### config.mk
export PLATFORM = asap7
export DESIGN_NAME = rf_feature_window_flat
export DESIGN_NICKNAME = d
export VERILOG_FILES = /design/src/rtl/rf_feature_window_if.sv /design/src/rtl/rf_feature_window.sv /design/src/flat_wrapper.sv
export SDC_FILE = /design/constraint.sdc
export NUM_CORES = 1
export LEC_CHECK = 0
export ABC_AREA = 1
export BUFFER_PORTS_ARGS = -buffer_cell BUFx2_ASAP7_75t_R
export CAP_MARGIN = 0
export CORE_ASPECT_RATIO = 0.7
export CORE_MARGIN = 1.2
export CORE_UTILIZATION = 38
export CORNER = BC
export CTS_BUF_LIST = BUFx8_ASAP7_75t_R
export CTS_CLUSTER_SIZE = 14
export DETAILED_ROUTE_END_ITERATION = 7
export SETUP_SLACK_MARGIN = 50.0
export SLEW_MARGIN = 20
export SYNTH_ARGS = -nofsm -noshare
export SYNTH_HDL_FRONTEND = slang
export SYNTH_SLANG_ARGS = --single-unit
### constraint.sdc
# times in ps, capacitances in fF
create_clock -name clk -period 810 [get_ports clk]
set_input_delay 162 -clock clk [delete_from_list [all_inputs] [get_ports clk]]
set_output_delay 162 -clock clk [all_outputs]
set_load 0.5 [all_outputs]
### src/rtl/rf_feature_window_if.sv
// Feature-window bus: event inputs, feature outputs and the ROM-walker start/done handshake.
// The master modport is the feature-window block; the slave modport is its environment.
interface rf_feature_window_if;
  logic       en;
  logic       ev_req;
  logic       ev_llc_acc;
  logic       ev_llc_miss;
  logic       ev_q_high;
  logic       ev_rb_hit;
  logic       ev_rb_empty;
  logic       ev_rb_conf;
  logic [7:0] req_per_cycle;
  logic [7:0] conflict_load;
  logic [7:0] llc_miss;
  logic [7:0] traffic_risk;
  logic [7:0] rb_locality;
  logic [7:0] rb_conflict;
  logic       walk_start;
  logic       walk_done;
  logic [7:0] walk_t_refi;
  logic [7:0] t_refi_out;
  logic       t_refi_valid;
  logic [7:0] overrun_cnt;

  modport master (
    input  en, ev_req, ev_llc_acc, ev_llc_miss, ev_q_high,
    input  ev_rb_hit, ev_rb_empty, ev_rb_conf, walk_done, walk_t_refi,
    output req_per_cycle, conflict_load, llc_miss, traffic_risk,
    output rb_locality, rb_conflict, walk_start, t_refi_out, t_refi_valid, overrun_cnt
  );

  modport slave (
    output en, ev_req, ev_llc_acc, ev_llc_miss, ev_q_high,
    output ev_rb_hit, ev_rb_empty, ev_rb_conf, walk_done, walk_t_refi,
    input  req_per_cycle, conflict_load, llc_miss, traffic_risk,
    input  rb_locality, rb_conflict, walk_start, t_refi_out, t_refi_valid, overrun_cnt
  );
endinterface

### src/rtl/rf_feature_window.sv
// Counts memory-controller events over back-to-back windows of 2**WIN_LOG2 cycles and turns each
// window into six 8-bit features (shifts plus a shared 9-bit serial divider) for the tREFI walker.
module rf_feature_window #(
  parameter int WIN_LOG2 = 10
) (
  input logic                 clk,
  input logic                 rst,
  rf_feature_window_if.master bus
);
  localparam int CW = WIN_LOG2 + 1;
  localparam int DW = WIN_LOG2 + 3;
  localparam int RW = DW + 1;
  localparam logic [WIN_LOG2-1:0] WIN_LAST = {WIN_LOG2{1'b1}};
  localparam logic [WIN_LOG2-1:0] WIN_ONE  = WIN_LOG2'(1);

  typedef enum logic [1:0] {
    ST_IDLE     = 2'd0,
    ST_DIV      = 2'd1,
    ST_START    = 2'd2,
    ST_WAIT_LOW = 2'd3
  } state_t;

  function automatic logic [7:0] shift_sat(input logic [CW-1:0] n);
    logic [CW-1:0] s;
    s = n >> (WIN_LOG2 - 8);
    return (s > CW'(255)) ? 8'd255 : s[7:0];
  endfunction

  function automatic logic [7:0] ratio_sat(input logic [8:0] q, input logic den_zero);
    logic [7:0] r;
    if (den_zero) begin
      r = 8'd0;
    end else if (q[8]) begin
      r = 8'd255;
    end else begin
      r = q[7:0];
    end
    return r;
  endfunction

  // Event index order: req, llc_acc, llc_miss, q_high, rb_hit, rb_empty, rb_conf.
  logic [6:0]          ev_s;
  logic [WIN_LOG2-1:0] win_cnt_r;
  logic [CW-1:0]       cnt_r     [0:6];
  logic [CW-1:0]       cnt_inc_s [0:6];
  logic                close_s;

  state_t        state_r;
  logic [RW-1:0] rem_r;
  logic [DW-1:0] den_r;
  logic [8:0]    quo_r;
  logic [3:0]    bit_r;
  logic [1:0]    sel_r;
  logic [CW-1:0] snap_hit_r;
  logic [CW-1:0] snap_conf_r;
  logic [DW-1:0] snap_rbsum_r;
  logic [7:0]    snap_req_r;
  logic [7:0]    snap_load_r;
  logic [7:0]    snap_risk_r;
  logic [7:0]    q_miss_r;
  logic [7:0]    q_loc_r;
  logic [7:0]    feat_req_r;
  logic [7:0]    feat_load_r;
  logic [7:0]    feat_miss_r;
  logic [7:0]    feat_risk_r;
  logic [7:0]    feat_loc_r;
  logic [7:0]    feat_conf_r;
  logic          walk_start_r;
  logic [7:0]    t_refi_r;
  logic          t_refi_valid_r;
  logic [7:0]    overrun_r;

  logic [RW-1:0] rem_sub_s;
  logic [RW-1:0] rem_next_s;
  logic          q_bit_s;
  logic [8:0]    quo_next_s;
  logic          den_zero_s;

  assign ev_s = {bus.ev_rb_conf, bus.ev_rb_empty, bus.ev_rb_hit, bus.ev_q_high,
                 bus.ev_llc_miss, bus.ev_llc_acc, bus.ev_req};
  assign close_s = bus.en && (win_cnt_r == WIN_LAST);

  // Per-event increment including the current cycle, so the close cycle lands in the snapshot.
  always_comb begin
    for (int i = 0; i < 7; i++) begin
      cnt_inc_s[i] = cnt_r[i] + {{(CW-1){1'b0}}, ev_s[i]};
    end
  end

  // One restoring-division step: compare, conditionally subtract, shift in a quotient bit.
  always_comb begin
    rem_sub_s  = rem_r - {1'b0, den_r};
    q_bit_s    = (rem_r >= {1'b0, den_r});
    den_zero_s = (den_r == {DW{1'b0}});
    if (q_bit_s) begin
      rem_next_s = rem_sub_s;
    end else begin
      rem_next_s = rem_r;
    end
    quo_next_s = {quo_r[7:0], q_bit_s};
  end

  // Window position and event counters; cleared while disabled and restarted on every close.
  always_ff @(posedge clk or posedge rst) begin
    if (rst) begin
      win_cnt_r <= {WIN_LOG2{1'b0}};
      for (int i = 0; i < 7; i++) cnt_r[i] <= {CW{1'b0}};
    end else if (!bus.en || close_s) begin
      win_cnt_r <= {WIN_LOG2{1'b0}};
      for (int i = 0; i < 7; i++) cnt_r[i] <= {CW{1'b0}};
    end else begin
      win_cnt_r <= win_cnt_r + WIN_ONE;
      for (int i = 0; i < 7; i++) cnt_r[i] <= cnt_inc_s[i];
    end
  end

  // Snapshot/overrun handling, serial divider and walker handshake FSM.
  always_ff @(posedge clk or posedge rst) begin
    if (rst) begin
      state_r        <= ST_IDLE;
      rem_r          <= {RW{1'b0}};
      den_r          <= {DW{1'b0}};
      quo_r          <= 9'd0;
      bit_r          <= 4'd0;
      sel_r          <= 2'd0;
      snap_hit_r     <= {CW{1'b0}};
      snap_conf_r    <= {CW{1'b0}};
      snap_rbsum_r   <= {DW{1'b0}};
      snap_req_r     <= 8'd0;
      snap_load_r    <= 8'd0;
      snap_risk_r    <= 8'd0;
      q_miss_r       <= 8'd0;
      q_loc_r        <= 8'd0;
      feat_req_r     <= 8'd0;
      feat_load_r    <= 8'd0;
      feat_miss_r    <= 8'd0;
      feat_risk_r    <= 8'd0;
      feat_loc_r     <= 8'd0;
      feat_conf_r    <= 8'd0;
      walk_start_r   <= 1'b0;
      t_refi_r       <= 8'd32;
      t_refi_valid_r <= 1'b0;
      overrun_r      <= 8'd0;
    end else begin
      t_refi_valid_r <= 1'b0;
      // A window is only accepted by an idle FSM with the walker released; otherwise it is dropped.
      if (close_s && !((state_r == ST_IDLE) && !bus.walk_done) && (overrun_r != 8'd255)) begin
        overrun_r <= overrun_r + 8'd1;
      end
      case (state_r)
        ST_IDLE: begin
          if (close_s && !bus.walk_done) begin
            rem_r        <= RW'(cnt_inc_s[2]);
            den_r        <= DW'(cnt_inc_s[1]);
            quo_r        <= 9'd0;
            bit_r        <= 4'd0;
            sel_r        <= 2'd0;
            snap_hit_r   <= cnt_inc_s[4];
            snap_conf_r  <= cnt_inc_s[6];
            snap_rbsum_r <= DW'(cnt_inc_s[4]) + DW'(cnt_inc_s[5]) + DW'(cnt_inc_s[6]);
            snap_req_r   <= shift_sat(cnt_inc_s[0]);
            snap_load_r  <= shift_sat(cnt_inc_s[6]);
            snap_risk_r  <= shift_sat(cnt_inc_s[3]);
            state_r      <= ST_DIV;
          end
        end
        ST_DIV: begin
          if (bit_r == 4'd8) begin
            bit_r <= 4'd0;
            quo_r <= 9'd0;
            case (sel_r)
              2'd0: begin
                q_miss_r <= ratio_sat(quo_next_s, den_zero_s);
                rem_r    <= RW'(snap_hit_r);
                den_r    <= snap_rbsum_r;
                sel_r    <= 2'd1;
              end
              2'd1: begin
                q_loc_r <= ratio_sat(quo_next_s, den_zero_s);
                rem_r   <= RW'(snap_conf_r);
                sel_r   <= 2'd2;
              end
              default: begin
                feat_req_r  <= snap_req_r;
                feat_load_r <= snap_load_r;
                feat_risk_r <= snap_risk_r;
                feat_miss_r <= q_miss_r;
                feat_loc_r  <= q_loc_r;
                feat_conf_r <= ratio_sat(quo_next_s, den_zero_s);
                sel_r       <= 2'd0;
                state_r     <= ST_START;
              end
            endcase
          end else begin
            bit_r <= bit_r + 4'd1;
            rem_r <= {rem_next_s[RW-2:0], 1'b0};
            quo_r <= quo_next_s;
          end
        end
        ST_START: begin
          if (!walk_start_r) begin
            if (!bus.walk_done) begin
              walk_start_r <= 1'b1;
            end
          end else if (bus.walk_done) begin
            walk_start_r   <= 1'b0;
            t_refi_r       <= bus.walk_t_refi;
            t_refi_valid_r <= 1'b1;
            state_r        <= ST_WAIT_LOW;
          end
        end
        ST_WAIT_LOW: begin
          if (!bus.walk_done) begin
            state_r <= ST_IDLE;
          end
        end
        default: begin
          walk_start_r <= 1'b0;
          state_r      <= ST_IDLE;
        end
      endcase
    end
  end

  assign bus.req_per_cycle = feat_req_r;
  assign bus.conflict_load = feat_load_r;
  assign bus.llc_miss      = feat_miss_r;
  assign bus.traffic_risk  = feat_risk_r;
  assign bus.rb_locality   = feat_loc_r;
  assign bus.rb_conflict   = feat_conf_r;
  assign bus.walk_start    = walk_start_r;
  assign bus.t_refi_out    = t_refi_r;
  assign bus.t_refi_valid  = t_refi_valid_r;
  assign bus.overrun_cnt   = overrun_r;
endmodule

### src/flat_wrapper.sv
// flat-port wrapper written by rule: the top's interface ports become plain ports
module rf_feature_window_flat 
#(
  parameter int WIN_LOG2 = 10
)
  (clk, rst, bus_en, bus_ev_req, bus_ev_llc_acc, bus_ev_llc_miss, bus_ev_q_high, bus_ev_rb_hit, bus_ev_rb_empty, bus_ev_rb_conf, bus_walk_done, bus_walk_t_refi, bus_req_per_cycle, bus_conflict_load, bus_llc_miss, bus_traffic_risk, bus_rb_locality, bus_rb_conflict, bus_walk_start, bus_t_refi_out, bus_t_refi_valid, bus_overrun_cnt);
  rf_feature_window_if bus_i ();
  input logic clk;
  input logic rst;
  input wire logic [$bits(bus_i.en)-1:0] bus_en;
  input wire logic [$bits(bus_i.ev_req)-1:0] bus_ev_req;
  input wire logic [$bits(bus_i.ev_llc_acc)-1:0] bus_ev_llc_acc;
  input wire logic [$bits(bus_i.ev_llc_miss)-1:0] bus_ev_llc_miss;
  input wire logic [$bits(bus_i.ev_q_high)-1:0] bus_ev_q_high;
  input wire logic [$bits(bus_i.ev_rb_hit)-1:0] bus_ev_rb_hit;
  input wire logic [$bits(bus_i.ev_rb_empty)-1:0] bus_ev_rb_empty;
  input wire logic [$bits(bus_i.ev_rb_conf)-1:0] bus_ev_rb_conf;
  input wire logic [$bits(bus_i.walk_done)-1:0] bus_walk_done;
  input wire logic [$bits(bus_i.walk_t_refi)-1:0] bus_walk_t_refi;
  output wire logic [$bits(bus_i.req_per_cycle)-1:0] bus_req_per_cycle;
  output wire logic [$bits(bus_i.conflict_load)-1:0] bus_conflict_load;
  output wire logic [$bits(bus_i.llc_miss)-1:0] bus_llc_miss;
  output wire logic [$bits(bus_i.traffic_risk)-1:0] bus_traffic_risk;
  output wire logic [$bits(bus_i.rb_locality)-1:0] bus_rb_locality;
  output wire logic [$bits(bus_i.rb_conflict)-1:0] bus_rb_conflict;
  output wire logic [$bits(bus_i.walk_start)-1:0] bus_walk_start;
  output wire logic [$bits(bus_i.t_refi_out)-1:0] bus_t_refi_out;
  output wire logic [$bits(bus_i.t_refi_valid)-1:0] bus_t_refi_valid;
  output wire logic [$bits(bus_i.overrun_cnt)-1:0] bus_overrun_cnt;
  assign bus_i.en = bus_en;
  assign bus_i.ev_req = bus_ev_req;
  assign bus_i.ev_llc_acc = bus_ev_llc_acc;
  assign bus_i.ev_llc_miss = bus_ev_llc_miss;
  assign bus_i.ev_q_high = bus_ev_q_high;
  assign bus_i.ev_rb_hit = bus_ev_rb_hit;
  assign bus_i.ev_rb_empty = bus_ev_rb_empty;
  assign bus_i.ev_rb_conf = bus_ev_rb_conf;
  assign bus_i.walk_done = bus_walk_done;
  assign bus_i.walk_t_refi = bus_walk_t_refi;
  assign bus_req_per_cycle = bus_i.req_per_cycle;
  assign bus_conflict_load = bus_i.conflict_load;
  assign bus_llc_miss = bus_i.llc_miss;
  assign bus_traffic_risk = bus_i.traffic_risk;
  assign bus_rb_locality = bus_i.rb_locality;
  assign bus_rb_conflict = bus_i.rb_conflict;
  assign bus_walk_start = bus_i.walk_start;
  assign bus_t_refi_out = bus_i.t_refi_out;
  assign bus_t_refi_valid = bus_i.t_refi_valid;
  assign bus_overrun_cnt = bus_i.overrun_cnt;
  rf_feature_window #(.WIN_LOG2(WIN_LOG2)) u_core (.clk(clk), .rst(rst), .bus(bus_i));
endmodule
==> results.md, run 1 <==
* Status: completed
* RSZ-0062 raised after global routing: false
* Leakage at 140 nW
* Crit start category: register
* Core area at 590 um2
* Post-synthesis compound-gate area fraction at 17.5%
* Slew Limit Headroom at 39.2%
* Most frequent CP cell: NOR2x1
* Power per Cell Area at 3220 nW/um2
* Starting Density at 38.5%
* Reg clk slew, reported paths at 12 ps
* Area Growth Syn to Fin at 12.8%
* CP Cell Sequence: NOR2x1 > AND2x2 > NAND2x1 > NOR2x1 > AND3x1 > AND3x1 > AND3x2 > AND2x2 > INVx1 > BUFx3 > NOR2x1 > AO22x1
* Routed wire length at 4270 um
* Final WS setup at 308 ps
* Setup Slack @ Placement at 279 ps
* Top cell family by delay on the critical path: simple AND/OR/NAND/NOR gates
* Mapped Cells at 1,644
* Gr usage total at 7.09%
* Diode count at 0
* Total CTS buffers at 34
* Resize count post-CTS at 0
* Most frequent cells in the layout: INVx1, DFFASRHQNx1, TIEHIx1
* Adder-Cell Fraction of Synth Area at 0.942%
* CTS tree: done
* Vias in the first global route at 13,037
* H-tree depth at 2
* Hpwl dp at 3060 um
* Max stage delay cell, worst path: AND2x2
* Syn Area/Cell at 0.138 um2
* Layout cell share with drive strength beyond 1 at 22.1%
* Critical Path End Type: register
* Simple-Gate Fraction of Synth Area at 21.3%
* Clock sink count at 271
* Routability congestion estimate at 0.551
* Worst vdd ir at 1.03 mV
* Final setup fails at 0
* Clock Latency Late Sink at 64 ps
* Die ar. at 724 um2
* Max Cap Viol at 0
* Worst reg2reg setup slack at 308 ps
* Crit Path Class: reg -> reg
* Post-synth top flop: DFFASRHQNx1
* Chip height at 22.9 um
* Worst-margin pin slew at 195 ps
* Max frequency at 1990 MHz
* Worst-path fanout max at 51
* Sequential fraction of the synthesis area at 45.2%
* Hold Vio Cnt, Final at 0
* Critical path buffers and inverters at 2
* Xor/xnor share of the synthesized area at 7.41%
* Post-route ant nets at 0
* CP Data Arrival Time at 549 ps
* Fin Setup TNS at 0 ps
* Clock skew at 4.92 ps
* Worst hold path class: reg -> reg
* Max clock buf depth at 3
* # port buffers at 84
* CP max stage delay at 89 ps
* Largest net degree at the start of global routing at 109
* TritonRoute pass-1 iters at 3
* Max Slew Vio Count at 0
* DR vias at 14,369
* Post-Synthesis Cell Area at 227 um2
* Yosys warning total at 1
* FP Rows at 75
* IO Pins at 85
* DRC violations left at 0
* Final worst path period share at 62.0%
* Total congestion overflow at 0
* FF+latch count, synth at 271
* CP required at 857 ps
* Commonest non-fill, non-tap cell in the layout: INVx1
* Final net count at 2,012
* Post-CTS Setup Inserts at 0
* Netlist cell types at 43
* Vias per cell at 6.53
* Global-route wire length before repair at 6780 um
* Chip width at 31.6 um
* Final min period at 502 ps
* CTS hold repair buffers at 0
* WL per Instance at 1.94 um
* Largest family of logic cells by synthesized area: simple AND/OR/NAND/NOR gates
* Ys async rst share at 100%
* Clock tree root buffer cell: BUFx8
* Initial drt markers at 410
==> area by class of cell <==
type                    count  area, um2
repair buffers             91       7.32
clock buffers              43       7.52
tie cells                 271       11.9
fillers                  3001        334
well taps                 188       5.48
clock inverters            17       1.02
flip-flops and latches    271        103
multi-input cells        1016        107
inverters                 302       13.5
==> Yosys cell counts, types with 46 or more instances <==
cell | instances | area share, %
OA21x2 | 60 | 2.7
OAI21x1 | 70 | 3.6
DFFASRHQNx1 | 271 | 45
INVx1 | 291 | 5.6
AO21x1 | 163 | 6.3
AOI21x1 | 46 | 2.4
NAND2x1 | 139 | 5.3
AND2x2 | 72 | 2.8
BUFx2 | 51 | 1.6
AND3x1 | 53 | 2.0
XOR2x2 | 86 | 6.1
NOR2x1 | 197 | 7.6
==> power breakdown <==
part,internal (mW),switching (mW)
Clock,0.246,0.192
Combinational,0.0199,0.0457
Sequential,0.319,0.00314
Total,0.585,0.241
==> through the flow <==
step,hold slack (ps),cell area [um2],util [%],cells,power (mW)
2_1_floorplan,36.0,239,-,1914,0.386
3_3_place_gp,37.1,247,41.9,2137,0.393
3_5_place_dp,37.1,247,41.9,2137,0.394
4_1_cts,37.6,256,43.4,2197,0.833
5_1_grt,38.1,257,43.5,2199,0.855
6_report,37.3,257,43.5,2199,0.826
==> worst paths after layout <==
kind	start	depth (start not counted)	endpoint
worst max-delay path	u_core.win_cnt_r[0]$_DFF_PP0_	12	u_core.snap_rbsum_r[3]$_DFFE_PP0P_
worst min-delay path	u_core.bus.overrun_cnt[7]$_DFFE_PP0P_	1	u_core.bus.overrun_cnt[7]$_DFFE_PP0P_
worst max register to register	u_core.win_cnt_r[0]$_DFF_PP0_	12	u_core.snap_rbsum_r[3]$_DFFE_PP0P_
worst min register to register	u_core.bus.overrun_cnt[7]$_DFFE_PP0P_	1	u_core.bus.overrun_cnt[7]$_DFFE_PP0P_
max in group asynchronous	rst	5	u_core.win_cnt_r[2]$_DFF_PP0_
min in group asynchronous	rst	2	u_core.bus.t_refi_out[6]$_DFFE_PP0P_
==> cell families after synthesis <==
logic type,Yosys count
AOI/OAI and AO/OA,382
xor gates and xnor gates,105
adders and majority gates,13
buffers and inverters,356
DFF,271
other,1
and+or+nand+nor,516
==> worst reg2reg max path, stage by stage (launching register included) <==
cell         delay (ps)
DFFASRHQNx1          49
NOR2x1               15
AND2x2               18
NAND2x1              11
NOR2x1               16
AND3x1               28
AND3x1               26
AND3x2               47
AND2x2               97
INVx1                76
BUFx3                45
NOR2x1               41
AO22x1               18
==> state kept, by name (all words and copies together), names as in the netlist, 4 cells and up <==
| signal | count |
|---|---|
| u_core.snap_conf_r | 11 |
| u_core.bus.rb_locality | 8 |
| u_core.q_loc_r | 8 |
| u_core.snap_load_r | 8 |
| u_core.snap_req_r | 8 |
| u_core.bit_r | 4 |
| u_core.cnt_r | 77 |
| u_core.bus.overrun_cnt | 8 |
| u_core.snap_rbsum_r | 13 |
| u_core.rem_r | 14 |
| u_core.bus.traffic_risk | 8 |
| u_core.bus.req_per_cycle | 8 |
| u_core.bus.t_refi_out | 8 |
| u_core.bus.rb_conflict | 8 |
| u_core.bus.llc_miss | 8 |
| u_core.win_cnt_r | 10 |
| u_core.den_r | 13 |
| u_core.q_miss_r | 8 |
| u_core.snap_risk_r | 8 |
| u_core.bus.conflict_load | 8 |
| u_core.quo_r | 8 |
| u_core.snap_hit_r | 11 |
==> metal layers <==
metal / vias to the layer above / track usage (%) / wire length [um]
M3: 587 / 12.6 / 1880
M5: 0 / 1.67 / 129
M4: 128 / 1.31 / 291
M1: 5527 / - / -
M2: 8127 / 19.3 / 1970
M6: 0 / 0 / 0
M7: - / 0 / 0
Power figures use the tool's default switching activity.
==> run 2: changes to the inputs <==
Clock period 810 ps to 404 ps, I/O delays scaled along.
==> results.md, run 2 (same netlist as run 1, synthesis figures left out) <==
* Status: completed
* RSZ-0062 raised after global routing: true
* CTS tree: done
* Final net count at 2,055
* Max reg flops at 77
* Clock Latency Late Sink at 62 ps
* Final cell count without fillers at 2,242
* Crit start category: register
* Fillers at 3,021
* Gr usage total at 7.13%
* Max Cap Viol at 0
* Hold Vio Cnt, Final at 0
* Starting Density at 38.5%
* Reg clk slew, reported paths at 11 ps
* Placed Instances at 2,162
* Top flop regs: u_core.cnt_r x77, u_core.rem_r x14
* Total CTS buffers at 34
* Top cell family by delay on the critical path: simple AND/OR/NAND/NOR gates
* WL per Instance at 1.93 um
* CP Data Arrival Time at 397 ps
* Clock tree root buffer cell: BUFx8
* Worst hold path class: in -> async
* Post-route ant nets at 0
* Core area at 590 um2
* Most frequent cells in the layout: INVx1, DFFASRHQNx1, TIEHIx1
* Final WS setup at 54.4 ps
* Chip width at 31.6 um
* Clock skew at 3.77 ps
* Fin Setup TNS at 0 ps
* IO Pins at 85
* DR vias at 14,661
* Critical Path End Type: register
* Hpwl dp at 3160 um
* Vias in the first global route at 13,207
* Worst-path fanout max at 5
* H-tree depth at 2
* Leakage at 145 nW
* Vias per cell at 6.54
* Max Slew Vio Count at 0
* Chip height at 22.9 um
* DRC violations left at 0
* CP max stage delay at 60 ps
* Routed wire length at 4330 um
* Layout cell share with drive strength beyond 1 at 23.8%
* Slew Limit Headroom at 50.6%
* Global-route wire length before repair at 6820 um
* Clock sink count at 271
* Max frequency at 2860 MHz
* Commonest non-fill, non-tap cell in the layout: INVx1
* Final setup fails at 0
* Final min period at 350 ps
* Routability congestion estimate at 0.552
* Diode count at 0
* Die ar. at 724 um2
* Max clock buf depth at 3
* CP Cell Sequence: NOR2x2 > NAND2x2 > XOR2x2 > NOR2x2 > NOR2x1 > NAND2x1 > OAI21x1 > AOI21x1 > NAND2x1 > AOI21x1 > NOR2x2 > NAND2x1 > OAI21x1 > AOI21x1 > OAI21x1 > AND2x4
* Worst reg2reg setup slack at 54 ps
* Power per Cell Area at 6260 nW/um2
* TritonRoute pass-1 iters at 3
* # port buffers at 84
* CP required at 451 ps
* Register area at 103 um2
* Setup Slack @ Placement at 1.96 ps
* Pwr Total at 1.63 mW
* Max stage delay cell, worst path: DFFASRHQNx1
* Critical path buffers and inverters at 0
* Total congestion overflow at 0
* Final worst path period share at 86.5%
* Initial drt markers at 318
* FP Rows at 75
* Crit Path Class: reg -> reg
* Largest Register: u_core.cnt_r
* Area Growth Syn to Fin at 14.6%
* Worst-margin pin slew at 158 ps
* Multi-input gate area at 108 um2
* Largest net degree at the start of global routing at 85
* Worst vdd ir at 2.30 mV
==> run 2: changes by cell type in the layout (fill, tap and decap cells not counted), moves of 4 or more <==
cell / before / now
BUFx3: 3 / 41
INVx1: 298 / 304
BUFx6f: 2 / 7
NOR2x1: 197 / 193
NOR2x2: 14 / 18
==> run 2: final cells by class <==
class / count / share of cell area (%)
clock buffers: 41 / 2.75
inverters: 302 / 5.17
clock inverters: 19 / 0.375
repair buffers: 133 / 4.16
multi-input cells: 1017 / 41.5
tie cells: 271 / 4.55
flip-flops and latches: 271 / 39.4
well taps: 188 / 2.10
==> run 2: report_power, final <==
| group | internal, mW | switching (mW) |
|---|---|---|
| Combinational | 0.0460 | 0.0952 |
| Clock | 0.470 | 0.374 |
| Sequential | 0.640 | 0.00567 |
==> run 2: per-layer routing <==
layer	track usage [%]	up-vias	wire length, um
M1	-	5616	-
M2	19.0	8320	1940
M3	13.1	594	1970
M4	1.46	131	302
M5	1.53	0	114
M6	0	0	0
M7	0	-	0
==> run 2: worst paths after layout <==
path,from,cells after the start,endpoint
max,u_core.cnt_r[23]$_DFF_PP0_,16,u_core.snap_rbsum_r[12]$_DFFE_PP0P_
min,rst,2,u_core.bus.t_refi_out[7]$_DFFE_PP0P_
max reg2reg,u_core.cnt_r[23]$_DFF_PP0_,16,u_core.snap_rbsum_r[12]$_DFFE_PP0P_
min reg2reg,u_core.bus.overrun_cnt[7]$_DFFE_PP0P_,1,u_core.bus.overrun_cnt[7]$_DFFE_PP0P_
max in group asynchronous,rst,3,u_core.snap_req_r[4]$_DFFE_PP0P_
min in group clk,bus_walk_t_refi[6],2,u_core.bus.t_refi_out[6]$_DFFE_PP0P_
==> run 2: timing repair <==
item	in CTS	in global routing
setup buffers	9	10
cloned	0	1
endpoints found under the setup margin	17	61
hold buffers	0	0
resized for setup	3	7
hold endpoints to repair	0	0
pin swaps	10	20
==> run 2: metrics by stage <==
stage / area, um2 / util (%) / hold slack (ps)
final: 261 / 44.1 / 26.7
after global routing: 261 / 44.1 / 22.3
after CTS: 259 / 43.9 / 24.2
after detailed placement: 250 / 42.3 / 37.2
after global placement: 250 / 42.3 / 37.5
after floorplan: 239 / - / 36.0
==> run 3: changes to the inputs <==
Settings changed: CORE_ASPECT_RATIO 0.7 to 0.8, CTS_BUF_LIST BUFx8_ASAP7_75t_R to BUFx16f_ASAP7_75t_R.
==> results.md, run 3 (same netlist as run 1, synthesis figures left out) <==
* Status: completed
* Vias in the first global route at 13,340
* Max frequency at 2850 MHz
* CTS hold repair buffers at 0
* Leakage at 147 nW
* Worst Hold Depth at 2
* Top flop regs: u_core.cnt_r x77, u_core.rem_r x14
* Post-route ant nets at 0
* Commonest non-fill, non-tap cell in the layout: INVx1
* IO Pins at 85
* Max clock buf depth at 3
* Routability congestion estimate at 0.552
* CTS tree: done
* Max Slew Vio Count at 0
* Worst-margin pin slew at 212 ps
* Total congestion overflow at 0
* Hpwl dp at 3140 um
* Chip width at 29.8 um
* Worst hold path class: in -> reg
* Worst reg2reg setup slack at 53 ps
* Final net count at 2,049
* Largest Register: u_core.cnt_r
* Clock sink count at 271
* HP Start: bus_walk_t_refi[6]
* Reg2Reg Capture Point: u_core.snap_rbsum_r[12]$_DFFE_PP0P_
* Power per Cell Area at 6540 nW/um2
* Max Cap Viol at 0
* WL per Instance at 1.93 um
* RSZ-0062 raised after global routing: true
* Fin Setup TNS at 0 ps
* Hold path endpoint: u_core.bus.t_refi_out[6]$_DFFE_PP0P_
* Multi-input gate area at 108 um2
* Final WS setup at 53.4 ps
* Clock Latency Late Sink at 62 ps
* Vias per cell at 6.54
* Setup Slack @ Placement at 0.437 ps
* Crit Path Class: reg -> reg
* Reg clk slew, reported paths at 11 ps
* Reg2reg path depth at 16
* CP required at 449 ps
* Gr usage total at 7.12%
* Fillers at 2,955
* Diode count at 0
* Final setup fails at 0
* Pwr Total at 1.71 mW
* Clock skew at 6.57 ps
* Worst vdd ir at 4.32 mV
* Register area at 103 um2
* Slew Limit Headroom at 33.6%
* Starting Density at 38.6%
* TritonRoute pass-1 iters at 4
* FP Rows at 80
* Worst reg2reg startpoint: u_core.cnt_r[14]$_DFF_PP0_
* Chip height at 24.3 um
* Clock tree root buffer cell: BUFx16f
* DRC violations left at 0
* Hold Vio Cnt, Final at 0
* # port buffers at 84
* Crit start category: register
* CP Data Arrival Time at 396 ps
* Routed wire length at 4290 um
* Most frequent cells in the layout: INVx1, DFFASRHQNx1, TIEHIx1
* Die ar. at 722 um2
* Global-route wire length before repair at 6840 um
* H-tree depth at 1
* Area Growth Syn to Fin at 14.9%
* Layout cell share with drive strength beyond 1 at 23.2%
* Core area at 589 um2
* Worst-path fanout max at 6
* DR vias at 14,552
* Max reg flops at 77
* Critical Path End Type: register
* Final min period at 351 ps
* Initial drt markers at 319
* Largest net degree at the start of global routing at 92
* Total CTS buffers at 23
* Final worst path period share at 86.8%
run 3: cell count changes in the layout (fill, tap and decap cells not counted), moves of 2 or more:
cell / before / now
NOR2x2: 18 / 16
INVx3: 5 / 3
NOR2x1: 193 / 195
INVx2: 10 / 8
BUFx3: 41 / 48
BUFx8: 41 / 0
BUFx16f: 0 / 23
INVx1: 304 / 290
run 3: area by class of cell:
type                       count  area share, %
multi-input combinational   1016           41.2
sequential                   271           39.3
inverter                     302           5.15
tie                          271           4.53
timing repair buffer         139           4.45
clock buffer                  23           2.82
tap                          201           2.24
clock inverter                 2          0.301
run 3: timing repair:
item                                    in CTS  in global routing
pin swaps                                    7                 18
hold endpoints to repair                     0                  0
endpoints found under the setup margin       4                  5
setup buffers                               11                 19
gates resized for setup                      1                  4
run 3: report_power, final:
group          switching, mW  internal, mW
logic                 0.0951        0.0485
registers            0.00575         0.641
clock network          0.392         0.527
run 3: worst max-delay path by stage:
stage,start,to,slack [ps]
floorplan,bus_ev_rb_empty,u_core.snap_rbsum_r[12]$_DFFE_PP0P_,48
global placement,bus_ev_rb_hit,u_core.snap_rbsum_r[12]$_DFFE_PP0P_,4
detailed placement,bus_ev_rb_hit,u_core.snap_rbsum_r[12]$_DFFE_PP0P_,0.4
CTS,u_core.cnt_r[11]$_DFF_PP0_,u_core.snap_rbsum_r[12]$_DFFE_PP0P_,50
global route,u_core.cnt_r[11]$_DFF_PP0_,u_core.snap_rbsum_r[12]$_DFFE_PP0P_,39
finish,u_core.cnt_r[14]$_DFF_PP0_,u_core.snap_rbsum_r[12]$_DFFE_PP0P_,53
run 3: routing by layer:
metal / vias to the layer above / wire length (um) / track usage, %
M7: - / 0 / 0
M6: 0 / 0 / 0
M5: 0 / 116 / 1.29
M4: 121 / 271 / 1.33
M3: 589 / 2060 / 14.1
M2: 8264 / 1850 / 18.1
M1: 5578 / - / -
run 3: worst max-delay path, cell delays in order, from the launching register on:
cell and delay (ps):
DFFASRHQNx1 54, NOR2x1 24, NAND3x2 28, NOR2x2 14
XOR2x2 33, XOR2x2 35, NOR2x2 14, INVx2 10
OAI21x1 15, NAND2x1 16, AOI21x1 14, NOR2x2 11
NAND2x1 8, OAI21x1 17, AOI21x1 10, OAI21x1 14
AND2x4 15
run 3: through the flow:
| stage | cell area (um2) | hold WS (ps) | utilization, % | instances |
|---|---|---|---|---|
| floorplan | 239 | 36.0 | - | 1914 |
| global placement | 250 | 37.6 | 42.5 | 2170 |
| detailed placement | 250 | 37.9 | 42.5 | 2170 |
| CTS | 259 | 25.7 | 44.1 | 2206 |
| global route | 261 | 26.1 | 44.4 | 2225 |
| finish | 261 | 30.7 | 44.4 | 2225 |
